[config.mk]
export PLATFORM = asap7
export DESIGN_NAME = operand_entry_flat
export DESIGN_NICKNAME = d
export VERILOG_FILES = /design/src/rtl/operand_entry_if.sv /design/src/rtl/operand_entry.sv /design/src/flat_wrapper.sv
export SDC_FILE = /design/constraint.sdc
export NUM_CORES = 1
export LEC_CHECK = 0
export BUFFER_PORTS_ARGS = -buffer_cell BUFx4_ASAP7_75t_R
export CAP_MARGIN = 20
export CELL_PAD_IN_SITES_DETAIL_PLACEMENT = 1
export CELL_PAD_IN_SITES_GLOBAL_PLACEMENT = 1
export CORE_UTILIZATION = 49
export CORNER = WC
export CTS_CLUSTER_DIAMETER = 40
export DETAILED_ROUTE_END_ITERATION = 10
export GPL_TIMING_DRIVEN = 1
export PLACE_DENSITY_LB_ADDON = 0.2
export SLEW_MARGIN = 20
export SYNTH_ARGS = -nofsm -noshare
export SYNTH_HDL_FRONTEND = slang
export SYNTH_SLANG_ARGS = --single-unit
[constraint.sdc]
# times in ps, capacitances in fF
create_clock -name clk -period 1190 [get_ports clk]
set_input_delay 119 -clock clk [delete_from_list [all_inputs] [get_ports clk]]
set_output_delay 119 -clock clk [all_outputs]
set_load 1 [all_outputs]
[src/rtl/operand_entry_if.sv]
// Keypad-side and multiplier-side signals of the operand entry block.
// The slave modport is the entry block; the master drives keys and mult_ready.
interface operand_entry_if;
  logic       key_valid;
  logic [3:0] key_code;
  logic       mult_ready;
  logic [7:0] num_1;
  logic [7:0] num_2;
  logic       valid;
  logic       operand_sel;
  logic [7:0] entry_mag;
  logic       entry_neg;
  logic       busy;
  logic       err;

  modport master (
    output key_valid, key_code, mult_ready,
    input  num_1, num_2, valid, operand_sel, entry_mag, entry_neg, busy, err
  );

  modport slave (
    input  key_valid, key_code, mult_ready,
    output num_1, num_2, valid, operand_sel, entry_mag, entry_neg, busy, err
  );
endinterface

[src/rtl/operand_entry.sv]
// Decimal keypad entry of two signed 8-bit operands, then a one-cycle
// launch strobe to the multiplier and a wait for its completion pulse.
module operand_entry #(
  parameter int MAX_DIGITS = 3
) (
  input logic          clk,
  input logic          reset,
  operand_entry_if.slave bus
);
  localparam int CW = $clog2(MAX_DIGITS + 1);

  typedef enum logic [1:0] {ENTER_A, ENTER_B, LAUNCH, WAIT_MULT} state_t;

  state_t        state_q, state_d;
  logic [7:0]    mag_q, mag_d;
  logic          neg_q, neg_d;
  logic [CW-1:0] cnt_q, cnt_d;
  logic [7:0]    num1_q, num1_d;
  logic [7:0]    num2_q, num2_d;
  logic          err_q, err_d;

  // Widened so an overflowing candidate (up to 128*10+9) is still comparable.
  logic [10:0] mag_next;
  logic [7:0]  twos_val;

  assign mag_next = ({3'b0, mag_q} * 11'd10) + {7'b0, bus.key_code};
  assign twos_val = neg_q ? (8'd0 - mag_q) : mag_q;

  always_ff @(posedge clk) begin
    if (reset) begin
      state_q <= ENTER_A;
      mag_q   <= '0;
      neg_q   <= 1'b0;
      cnt_q   <= '0;
      num1_q  <= '0;
      num2_q  <= '0;
      err_q   <= 1'b0;
    end else begin
      state_q <= state_d;
      mag_q   <= mag_d;
      neg_q   <= neg_d;
      cnt_q   <= cnt_d;
      num1_q  <= num1_d;
      num2_q  <= num2_d;
      err_q   <= err_d;
    end
  end

  always_comb begin
    state_d = state_q;
    mag_d   = mag_q;
    neg_d   = neg_q;
    cnt_d   = cnt_q;
    num1_d  = num1_q;
    num2_d  = num2_q;
    err_d   = 1'b0;
    case (state_q)
      ENTER_A, ENTER_B: begin
        if (bus.key_valid) begin
          if (bus.key_code <= 4'd9) begin
            if (cnt_q == CW'(MAX_DIGITS) || mag_next > 11'd128) begin
              err_d = 1'b1;
            end else begin
              mag_d = mag_next[7:0];
              cnt_d = cnt_q + 1'b1;
            end
          end else if (bus.key_code == 4'hA) begin
            // +128 has no 8-bit two's complement form; only -128 is legal.
            if (!neg_q && mag_q == 8'd128) begin
              err_d = 1'b1;
            end else begin
              if (state_q == ENTER_A) begin
                num1_d  = twos_val;
                state_d = ENTER_B;
              end else begin
                num2_d  = twos_val;
                state_d = LAUNCH;
              end
              mag_d = '0;
              neg_d = 1'b0;
              cnt_d = '0;
            end
          end else if (bus.key_code == 4'hB) begin
            neg_d = ~neg_q;
          end else if (bus.key_code == 4'hC) begin
            mag_d = '0;
            neg_d = 1'b0;
            cnt_d = '0;
          end
        end
      end
      LAUNCH:    state_d = WAIT_MULT;
      WAIT_MULT: if (bus.mult_ready) state_d = ENTER_A;
      default:   state_d = ENTER_A;
    endcase
  end

  assign bus.num_1       = num1_q;
  assign bus.num_2       = num2_q;
  assign bus.valid       = (state_q == LAUNCH);
  assign bus.busy        = (state_q == LAUNCH) || (state_q == WAIT_MULT);
  assign bus.operand_sel = (state_q == ENTER_B);
  assign bus.entry_mag   = mag_q;
  assign bus.entry_neg   = neg_q;
  assign bus.err         = err_q;
endmodule

[src/flat_wrapper.sv]
// flat-port wrapper written by rule: the top's interface ports become plain ports
module operand_entry_flat 
#(
  parameter int MAX_DIGITS = 3
)
  (clk, reset, bus_key_valid, bus_key_code, bus_mult_ready, bus_num_1, bus_num_2, bus_valid, bus_operand_sel, bus_entry_mag, bus_entry_neg, bus_busy, bus_err);
  operand_entry_if bus_i ();
  input logic clk;
  input logic reset;
  input wire logic [$bits(bus_i.key_valid)-1:0] bus_key_valid;
  input wire logic [$bits(bus_i.key_code)-1:0] bus_key_code;
  input wire logic [$bits(bus_i.mult_ready)-1:0] bus_mult_ready;
  output wire logic [$bits(bus_i.num_1)-1:0] bus_num_1;
  output wire logic [$bits(bus_i.num_2)-1:0] bus_num_2;
  output wire logic [$bits(bus_i.valid)-1:0] bus_valid;
  output wire logic [$bits(bus_i.operand_sel)-1:0] bus_operand_sel;
  output wire logic [$bits(bus_i.entry_mag)-1:0] bus_entry_mag;
  output wire logic [$bits(bus_i.entry_neg)-1:0] bus_entry_neg;
  output wire logic [$bits(bus_i.busy)-1:0] bus_busy;
  output wire logic [$bits(bus_i.err)-1:0] bus_err;
  assign bus_i.key_valid = bus_key_valid;
  assign bus_i.key_code = bus_key_code;
  assign bus_i.mult_ready = bus_mult_ready;
  assign bus_num_1 = bus_i.num_1;
  assign bus_num_2 = bus_i.num_2;
  assign bus_valid = bus_i.valid;
  assign bus_operand_sel = bus_i.operand_sel;
  assign bus_entry_mag = bus_i.entry_mag;
  assign bus_entry_neg = bus_i.entry_neg;
  assign bus_busy = bus_i.busy;
  assign bus_err = bus_i.err;
  operand_entry #(.MAX_DIGITS(MAX_DIGITS)) u_core (.clk(clk), .reset(reset), .bus(bus_i));
endmodule
==> results of run 1 <==
sequential cells by signal, indices dropped and copies added, names as in the netlist:
| register | flops |
|---|---|
| u_core.bus.num_1 | 8 |
| u_core.bus.num_2 | 8 |
| u_core.cnt_q | 2 |
| u_core.state_q | 2 |
| u_core.bus.entry_mag | 8 |
| u_core.bus.entry_neg | 1 |
| u_core.bus.err | 1 |
worst paths after layout:
| kind | from | end | slack, ps | depth (start not counted) |
|---|---|---|---|---|
| worst max-delay path | u_core.bus.entry_mag[3] | u_core.bus.entry_mag[2] | 358 | 9 |
| worst min-delay path | reset | u_core.state_q[1] | 77 | 2 |
| worst max register to register | u_core.bus.entry_mag[3] | u_core.bus.entry_mag[2] | 358 | 9 |
| worst min register to register | u_core.cnt_q[0] | u_core.cnt_q[0] | 110 | 2 |
routing by layer:
metal,vias up,GRT usage,routed length [um]
M5,0,0.0200,17
M4,30,0.0218,37
M6,0,0,0
M7,-,0,0
M1,959,-,-
M2,1311,0.168,265
M3,99,0.154,333
kinds of logic after synthesis:
kind of cell    Yosys count  synth area share
flops                    30             0.251
fa+ha+maj                 7            0.0347
buf+inv                  77             0.143
xor+xnor                 25             0.115
compound gates           59             0.196
simple gates             97             0.260
final cells by class:
type                       instances  area (um^2)
clock buffer                       8         1.12
fill                             512         29.6
inverter                          40         1.79
multi-input combinational        188         21.1
sequential                        30         8.75
tap                               60         1.75
timing repair buffer              36         3.67
synth_stat cells (2+ instances only):
library cell	count	area, um^2
NOR2x1	20	1.75
AND4x2	2	0.233
AO21x1	6	0.525
BUFx6f	5	0.729
AND2x2	8	0.700
AOI21x1	7	0.816
FAx1	4	0.816
NOR3x1	2	0.321
NAND2x1	27	2.36
AND5x1	2	0.233
AND3x1	6	0.525
OR4x1	6	0.612
OA21x2	7	0.714
BUFx3	3	0.262
AND4x1	7	0.714
OR3x1	12	1.05
OR2x2	3	0.262
BUFx4f	2	0.233
OA211x2	22	2.57
AO21x2	5	0.510
BUFx2	27	1.97
XNOR2x2	20	3.21
XOR2x2	4	0.642
OAI21x1	6	0.700
DFFHQNx1	30	8.75
INVx1	38	1.66
MAJx2	3	0.394
stage by stage:
| stage | power [mW] | hold WS [ps] | cell area (um^2) | util | std cells |
|---|---|---|---|---|---|
| after detailed placement | 0.0449 | 109 | 37.1 | 0.547 | 354 |
| after CTS | 0.0669 | 76.2 | 38.2 | 0.564 | 362 |
| after global placement | 0.0448 | 108 | 37.1 | 0.547 | 354 |
| after global routing | 0.0684 | 75.6 | 38.2 | 0.564 | 362 |
| after floorplan | 0.0430 | 103 | 34.9 | - | 295 |
| final | 0.0667 | 77.2 | 38.2 | 0.564 | 362 |
power groups by stage:
stage | Combinational [mW] | Clock, mW | Sequential, mW
floorplan | 0.0167 | 0 | 0.0263
global placement | 0.0171 | 0 | 0.0277
detailed placement | 0.0172 | 0 | 0.0277
CTS | 0.0173 | 0.0229 | 0.0267
global route | 0.0180 | 0.0235 | 0.0268
finish | 0.0172 | 0.0228 | 0.0267
==> metrics.cfg, run 1 <==
[grt]
gr-usage-all-layers=0.0752
grt_max_degree=25
grt_pass1_vias=2303
grt_pass1_wl_mm=1.08
grt-ovfl-total=0

[route]
drt_wl_total_um=655
drc=0
dr.first_iter.drc_count=60
drt_first_pass_iters=2
vias=2399
viasPerCell=6.63
drtAntennaViolNets=0
routedWlPerCell_um=1.81

[yosys]
async_flop_share=0
synth_nets=307
yosysWarningCount=1
ys_seq_area_frac=0.251
synthesis.area_um2=34.9
yosys_register_bits=30
ys.flop_type=DFFHQNx1
avgSynthCellArea_um2=0.118
synth.distinct_cells=38
netlist_instances=295

[cts]
clock_sinks=30
post-cts-setup-buffer-count=0
cts_resized=0
worstSkewPairLatency_ps=78
cts.hold.buffers_added=0
cts_buffers=5
htreeDepth=2
cts_buffer_depth=2
cts-root-buf=BUFx2
cts_tree=built
clk_pin_slew_ps=52

[power]
switching_share=0.287
cellLeakagePower_nw=596
power.internal_mw=0.0469
p_seq_frac=0.401
power.switching_mw=0.0192
pwr-share-clk=0.341
powerDensity_nw_per_um2=1740
combPwrFrac=0.258
ir_drop_mv=0.476

[layout]
nets=313
layout_common_cells=INVx1, BUFx4, DFFHQNx1
diodes=0
final_common_cell=INVx1
drive_gt1_frac=0.411
area_growth_pct=9.62

[outcome]
status=finished clean

[sta]
rsz0062_at_grt=false
slew_headroom=0.306
clock.fmax_mhz=1200
fin_skew_ps=7.96
fin_crit_sh=0.699
finalWorstSetupSlack_ps=358
hold_viol=0
period_minus_slack_ps=832
setup_viol=0
tightestPinTransition_ps=222
slew_violations=0
setup_tns_ps=0

[critical_path]
crit_arrival_ps=889
cp_slowest_cell=FAx1
crit_buf_inv=0
path_common_cell=OA21x2
path_cells=XNOR2x2 -> OR3x1 -> FAx1 -> AND3x4 -> OA211x2 -> OA21x2 -> OA21x2 -> NOR2x1 -> AO21x2
critPathCaptureType=flip-flop
cp_top_family=simple AND/OR/NAND/NOR gates
worstSetupPathType=reg -> reg
worstPathRequired_ps=1247
max_stage_delay_ps=182
path_max_fanout=12
cp-start-kind=flip-flop

[placement]
pre_cts_ws_ps=379
port_buffers=36
hpwl_um=502
finalWeightedCongestion=0.555

[floorplan]
die-width_um=10.4
pin_count=37
num_rows=30
floorplan.initialDensity=0.514
die_y_um=10.4
core_um2=67.8
die-area_um2=109

[hold_path]
hp-class=in -> reg

[run]
drv_cap=0

Power figures use the tool's default switching activity.
==> run 2, diff against run 1 <==
CORE_UTILIZATION = 45   (was 49)
clock period = 830 ps   (was 1190 ps; I/O delays follow)
==> metrics.cfg, run 2 (synthesis results as in run 1) <==
[outcome]
status=finished clean

[hold_path]
hp-class=in -> reg
holdPathStages=2  ; unchanged

[cts]
clock_sinks=30  ; unchanged
htreeDepth=2  ; unchanged
cts.hold.buffers_added=0  ; unchanged
clk_pin_slew_ps=46  ; -6 ps
cts_resized=0  ; unchanged
cts-root-buf=BUFx2
post-cts-setup-buffer-count=0  ; unchanged
cts_buffer_depth=2  ; unchanged
worstSkewPairLatency_ps=74  ; -3 ps
cts_tree=built
cts_buffers=5  ; unchanged

[floorplan]
die-width_um=10.8  ; +3.5%
die-area_um2=117  ; +7.2%
num_rows=32  ; +6.7%
die_y_um=10.8  ; +3.5%
core_um2=75.6  ; +11%
pin_count=37  ; unchanged
floorplan.initialDensity=0.461  ; -0.0530

[critical_path]
cp-start-kind=flip-flop
cp_slowest_cell=DFFHQNx1
rr_worst_depth=11  ; +2
worstSetupPathType=reg -> reg
worstPathRequired_ps=902  ; -345 ps
max_stage_delay_ps=121  ; -61 ps
critPathCaptureType=flip-flop
path_cells=XNOR2x2 -> OR3x1 -> FAx1 -> INVx1 -> OR3x1 -> OA211x2 -> NOR2x1 -> AND5x1 -> OA21x2 -> NOR2x1 -> AO21x2
path_max_fanout=11  ; -1
regToRegSetupSlack_ps=104  ; -254 ps
crit_arrival_ps=797  ; -92 ps

[route]
viasPerCell=6.33  ; -4.6%
vias=2353  ; -1.9%
dr.first_iter.drc_count=57  ; -5.0%
drtAntennaViolNets=0  ; unchanged
routedWlPerCell_um=1.68  ; -7.0%
drc=0  ; unchanged
drt_first_pass_iters=4  ; +2
drt_wl_total_um=626  ; -4.4%

[sta]
fin_skew_ps=6.60  ; -1.36 ps
slew_violations=0  ; unchanged
hold_viol=0  ; unchanged
slew_headroom=0.337  ; +0.0314
hold_slack_ps=44.2  ; -33.0 ps
rsz0062_at_grt=false
clock.fmax_mhz=1380  ; +15%
period_minus_slack_ps=726  ; -106 ps
tightestPinTransition_ps=212  ; -10.1 ps
setup_tns_ps=0  ; unchanged
fin_crit_sh=0.874  ; +0.175
setup_viol=0  ; unchanged

[placement]
place_inst=365  ; +3.1%
port_buffers=36  ; unchanged
finalWeightedCongestion=0.510  ; -8.0%
place_area_um2=37.7  ; +1.7%
hpwl_um=502  ; about the same

[power]
ir_drop_mv=0.618  ; +30%
switching_share=0.322  ; +0.0343
powerDensity_nw_per_um2=2130  ; +22%
combPwrFrac=0.321  ; +0.063
p_seq_frac=0.452  ; +0.051
pwr-share-clk=0.226  ; -0.115
cellLeakagePower_nw=593  ; -0.47%
power.switching_mw=0.0262  ; +37%
power.internal_mw=0.0547  ; +17%

[grt]
grt_pass1_vias=2360  ; +2.5%
grt_pass1_wl_mm=1.05  ; -2.3%
gr-usage-all-layers=0.0705  ; -0.00466
grt_max_degree=25  ; unchanged
grt-ovfl-total=0  ; unchanged

[run]
drv_cap=0  ; unchanged

[layout]
final_common_cell=INVx1
drive_gt1_frac=0.422  ; +0.0115
instances_no_fill=372  ; +2.8%
diodes=0  ; unchanged
layout_common_cells=INVx1, BUFx4, DFFHQNx1
area_growth_pct=9.78
nets=320  ; +2.2%
fin_area_um2=38.3  ; +0.15%

-- run 2: metrics by stage --
step                      total power, mW  utilization  worst slack [ps]
after floorplan                    0.0615            -              93.1
after global placement             0.0645        0.499               120
after detailed placement           0.0647        0.499               111
after CTS                          0.0821        0.507               101
after global routing               0.0845        0.507              81.3
final                              0.0816        0.507               104
-- run 2: path summary, 6_finish.rpt --
| check | to | from |
|---|---|---|
| worst max register to register | u_core.bus.entry_mag[3] | u_core.bus.entry_mag[1] |
| worst min register to register | u_core.cnt_q[0] | u_core.cnt_q[0] |
| worst max-delay path | u_core.bus.entry_mag[3] | u_core.bus.entry_mag[1] |
| worst min-delay path | u_core.cnt_q[0] | reset |
-- run 2: power groups by stage --
stage / clock network, mW / registers [mW] / logic, mW
after global routing: 0.0199 / 0.0370 / 0.0276
after global placement: 0 / 0.0384 / 0.0262
after detailed placement: 0 / 0.0384 / 0.0263
after floorplan: 0 / 0.0377 / 0.0237
after CTS: 0.0188 / 0.0369 / 0.0264
final: 0.0185 / 0.0369 / 0.0262
-- run 2: area by class of cell --
cell class,count,area [um^2]
clock buffer,6,0.481
clock inverter,1,0.0729
fill,543,37.3
inverter,40,1.79
multi-input combinational,188,21.1
sequential,30,8.75
tap,64,1.87
timing repair buffer,43,4.18
-- run 2: per-layer routing --
layer	track usage	routed length [um]	vias to the layer above
M1	-	-	972
M2	0.148	252	1288
M3	0.150	315	68
M4	0.0196	33	25
M5	0.0241	26	0
M6	0	0	0
M7	0	0	-
-- run 2: worst max-delay path, delay by kind of cell (launching register included) --
family	cells	cell delay, ps
adders and majority gates	1	51
buffers and inverters	1	22
and+or+nand+nor	5	265
xor gates and xnor gates	1	79
AOI/OAI and AO/OA	3	183
DFF	1	121
==> run 3, diff against run 2 <==
MAX_ROUTING_LAYER = M5   (was not set)
TNS_END_PERCENT = 5   (was not set)
==> metrics.cfg, run 3 (synthesis results as in run 1) <==
[grt]
gr-usage-all-layers=0.0917  ; +0.0212
grtUsagem3=0.146  ; -0.00411
grt_use_m4=0.0207  ; +0.00107
grt_pass1_wl_mm=1.05  ; about the same
grt_max_degree=25  ; unchanged
grt_util_m2=0.151  ; +0.00347
grt-ovfl-total=0  ; unchanged
grt_pass1_vias=2360  ; unchanged
grt-busiest-layer=M2

[sta]
rsz0062_at_grt=false
setup_viol=0  ; unchanged
fin_crit_sh=0.869  ; -0.00538
tightestPinTransition_ps=217  ; +4.92 ps
clock.fmax_mhz=1390  ; +0.62%
setup_tns_ps=0  ; unchanged
hold_viol=0  ; unchanged
fin_skew_ps=7.65  ; +1.05 ps
slew_headroom=0.322  ; -0.0154
period_minus_slack_ps=721  ; -4.46 ps
slew_violations=0  ; unchanged

[critical_path]
crit_arrival_ps=773  ; -24 ps
worstSetupPathType=reg -> reg
worstPathRequired_ps=882  ; -20 ps
path_max_fanout=11  ; unchanged
cp-start-kind=flip-flop
max_stage_delay_ps=121  ; about the same
cp_slowest_cell=DFFHQNx1
critPathCaptureType=flip-flop
path_cells=XNOR2x2 -> OR3x1 -> FAx1 -> INVx1 -> OR3x1 -> OA211x2 -> NOR2x1 -> AND5x1 -> OA21x2 -> NOR2x1 -> OAI21x1

[cts]
cts_buffer_depth=2  ; unchanged
clock_sinks=30  ; unchanged
cts_resized=0  ; unchanged
cts_tree=built
post-cts-setup-buffer-count=0  ; unchanged
htreeDepth=2  ; unchanged
cts_buffers=5  ; unchanged
clk_pin_slew_ps=47  ; about the same
worstSkewPairLatency_ps=77  ; +3 ps
cts.hold.buffers_added=0  ; unchanged
cts-root-buf=BUFx2

[floorplan]
floorplan.initialDensity=0.461  ; unchanged
core_um2=75.6  ; unchanged
die-width_um=10.8  ; unchanged
die-area_um2=117  ; unchanged
num_rows=32  ; unchanged
pin_count=37  ; unchanged
die_y_um=10.8  ; unchanged

[placement]
place_area_um2=37.7  ; unchanged
hpwl_um=502  ; +0.16%
finalWeightedCongestion=0.535  ; +4.8%
port_buffers=36  ; unchanged

[hold_path]
hp-class=in -> reg

[run]
drv_cap=0  ; unchanged

[layout]
layout_common_cells=INVx1, BUFx4, DFFHQNx1
nets=320  ; unchanged
area_growth_pct=9.78  ; unchanged
final_common_cell=INVx1
fin_area_um2=38.3  ; unchanged
diodes=0  ; unchanged
drive_gt1_frac=0.422  ; unchanged

[route]
drtAntennaViolNets=0  ; unchanged
dr.first_iter.drc_count=60  ; +5.3%
drt_first_pass_iters=4  ; unchanged
routedWlPerCell_um=1.68  ; -0.16%
vias=2315  ; -1.6%
drc=0  ; unchanged
drt_wl_total_um=625  ; -0.16%
viasPerCell=6.22  ; -1.6%

[outcome]
status=finished clean

[power]
ir_drop_mv=0.562  ; -9.2%
powerDensity_nw_per_um2=2140  ; +0.26%
cellLeakagePower_nw=593  ; unchanged

run 3: area by class of cell:
class | count | area [um^2]
Fill cell | 542 | 37.3
Clock buffer | 6 | 0.481
Sequential cell | 30 | 8.75
Inverter | 40 | 1.79
Multi-Input combinational cell | 188 | 21.1
Clock inverter | 1 | 0.0729
Timing Repair Buffer | 43 | 4.18
Tap cell | 64 | 1.87
run 3: per-stage QoR:
stage               power, mW  setup WS [ps]  hold slack [ps]   util  std cells
detailed placement     0.0647            116              108  0.499        365
global route           0.0845           89.1             37.2  0.507        372
finish                 0.0818            109             41.5  0.507        372
floorplan              0.0615           93.1             97.9      -        295
CTS                    0.0822            109             41.4  0.507        372
global placement       0.0645            120              108  0.499        365
run 3: final timing paths:
check | startpoint | end | slack (ps) | cells after the start
max reg2reg | u_core.bus.entry_mag[1] | u_core.bus.entry_mag[6] | 109 | 11
max | u_core.bus.entry_mag[1] | u_core.bus.entry_mag[6] | 109 | 11
min reg2reg | u_core.cnt_q[0] | u_core.cnt_q[0] | 109 | 2
min | reset | u_core.cnt_q[0] | 41 | 2
run 3: worst max-delay path: cells and delay by family (launching register included):
kind / cells / cell delay [ps]
adders and majority gates: 1 / 51
AOI/OAI and AO/OA: 3 / 157
xor gates and xnor gates: 1 / 78
and+or+nand+nor: 5 / 263
DFF: 1 / 121
buffers and inverters: 1 / 22
run 3: report_power, final:
group	switching [mW]	internal [mW]	total, mW
Clock	0.0118	0.00692	0.0187
Combinational	0.0132	0.0125	0.0262
Sequential	0.00146	0.0354	0.0369
Total	0.0265	0.0547	0.0818
run 3: routing by layer:
layer / share of wire / routed length (um)
M2: 0.41 / 259
M7: 0 / 0
M5: 0.037 / 23
M6: 0 / 0
M4: 0.050 / 31
M3: 0.50 / 310
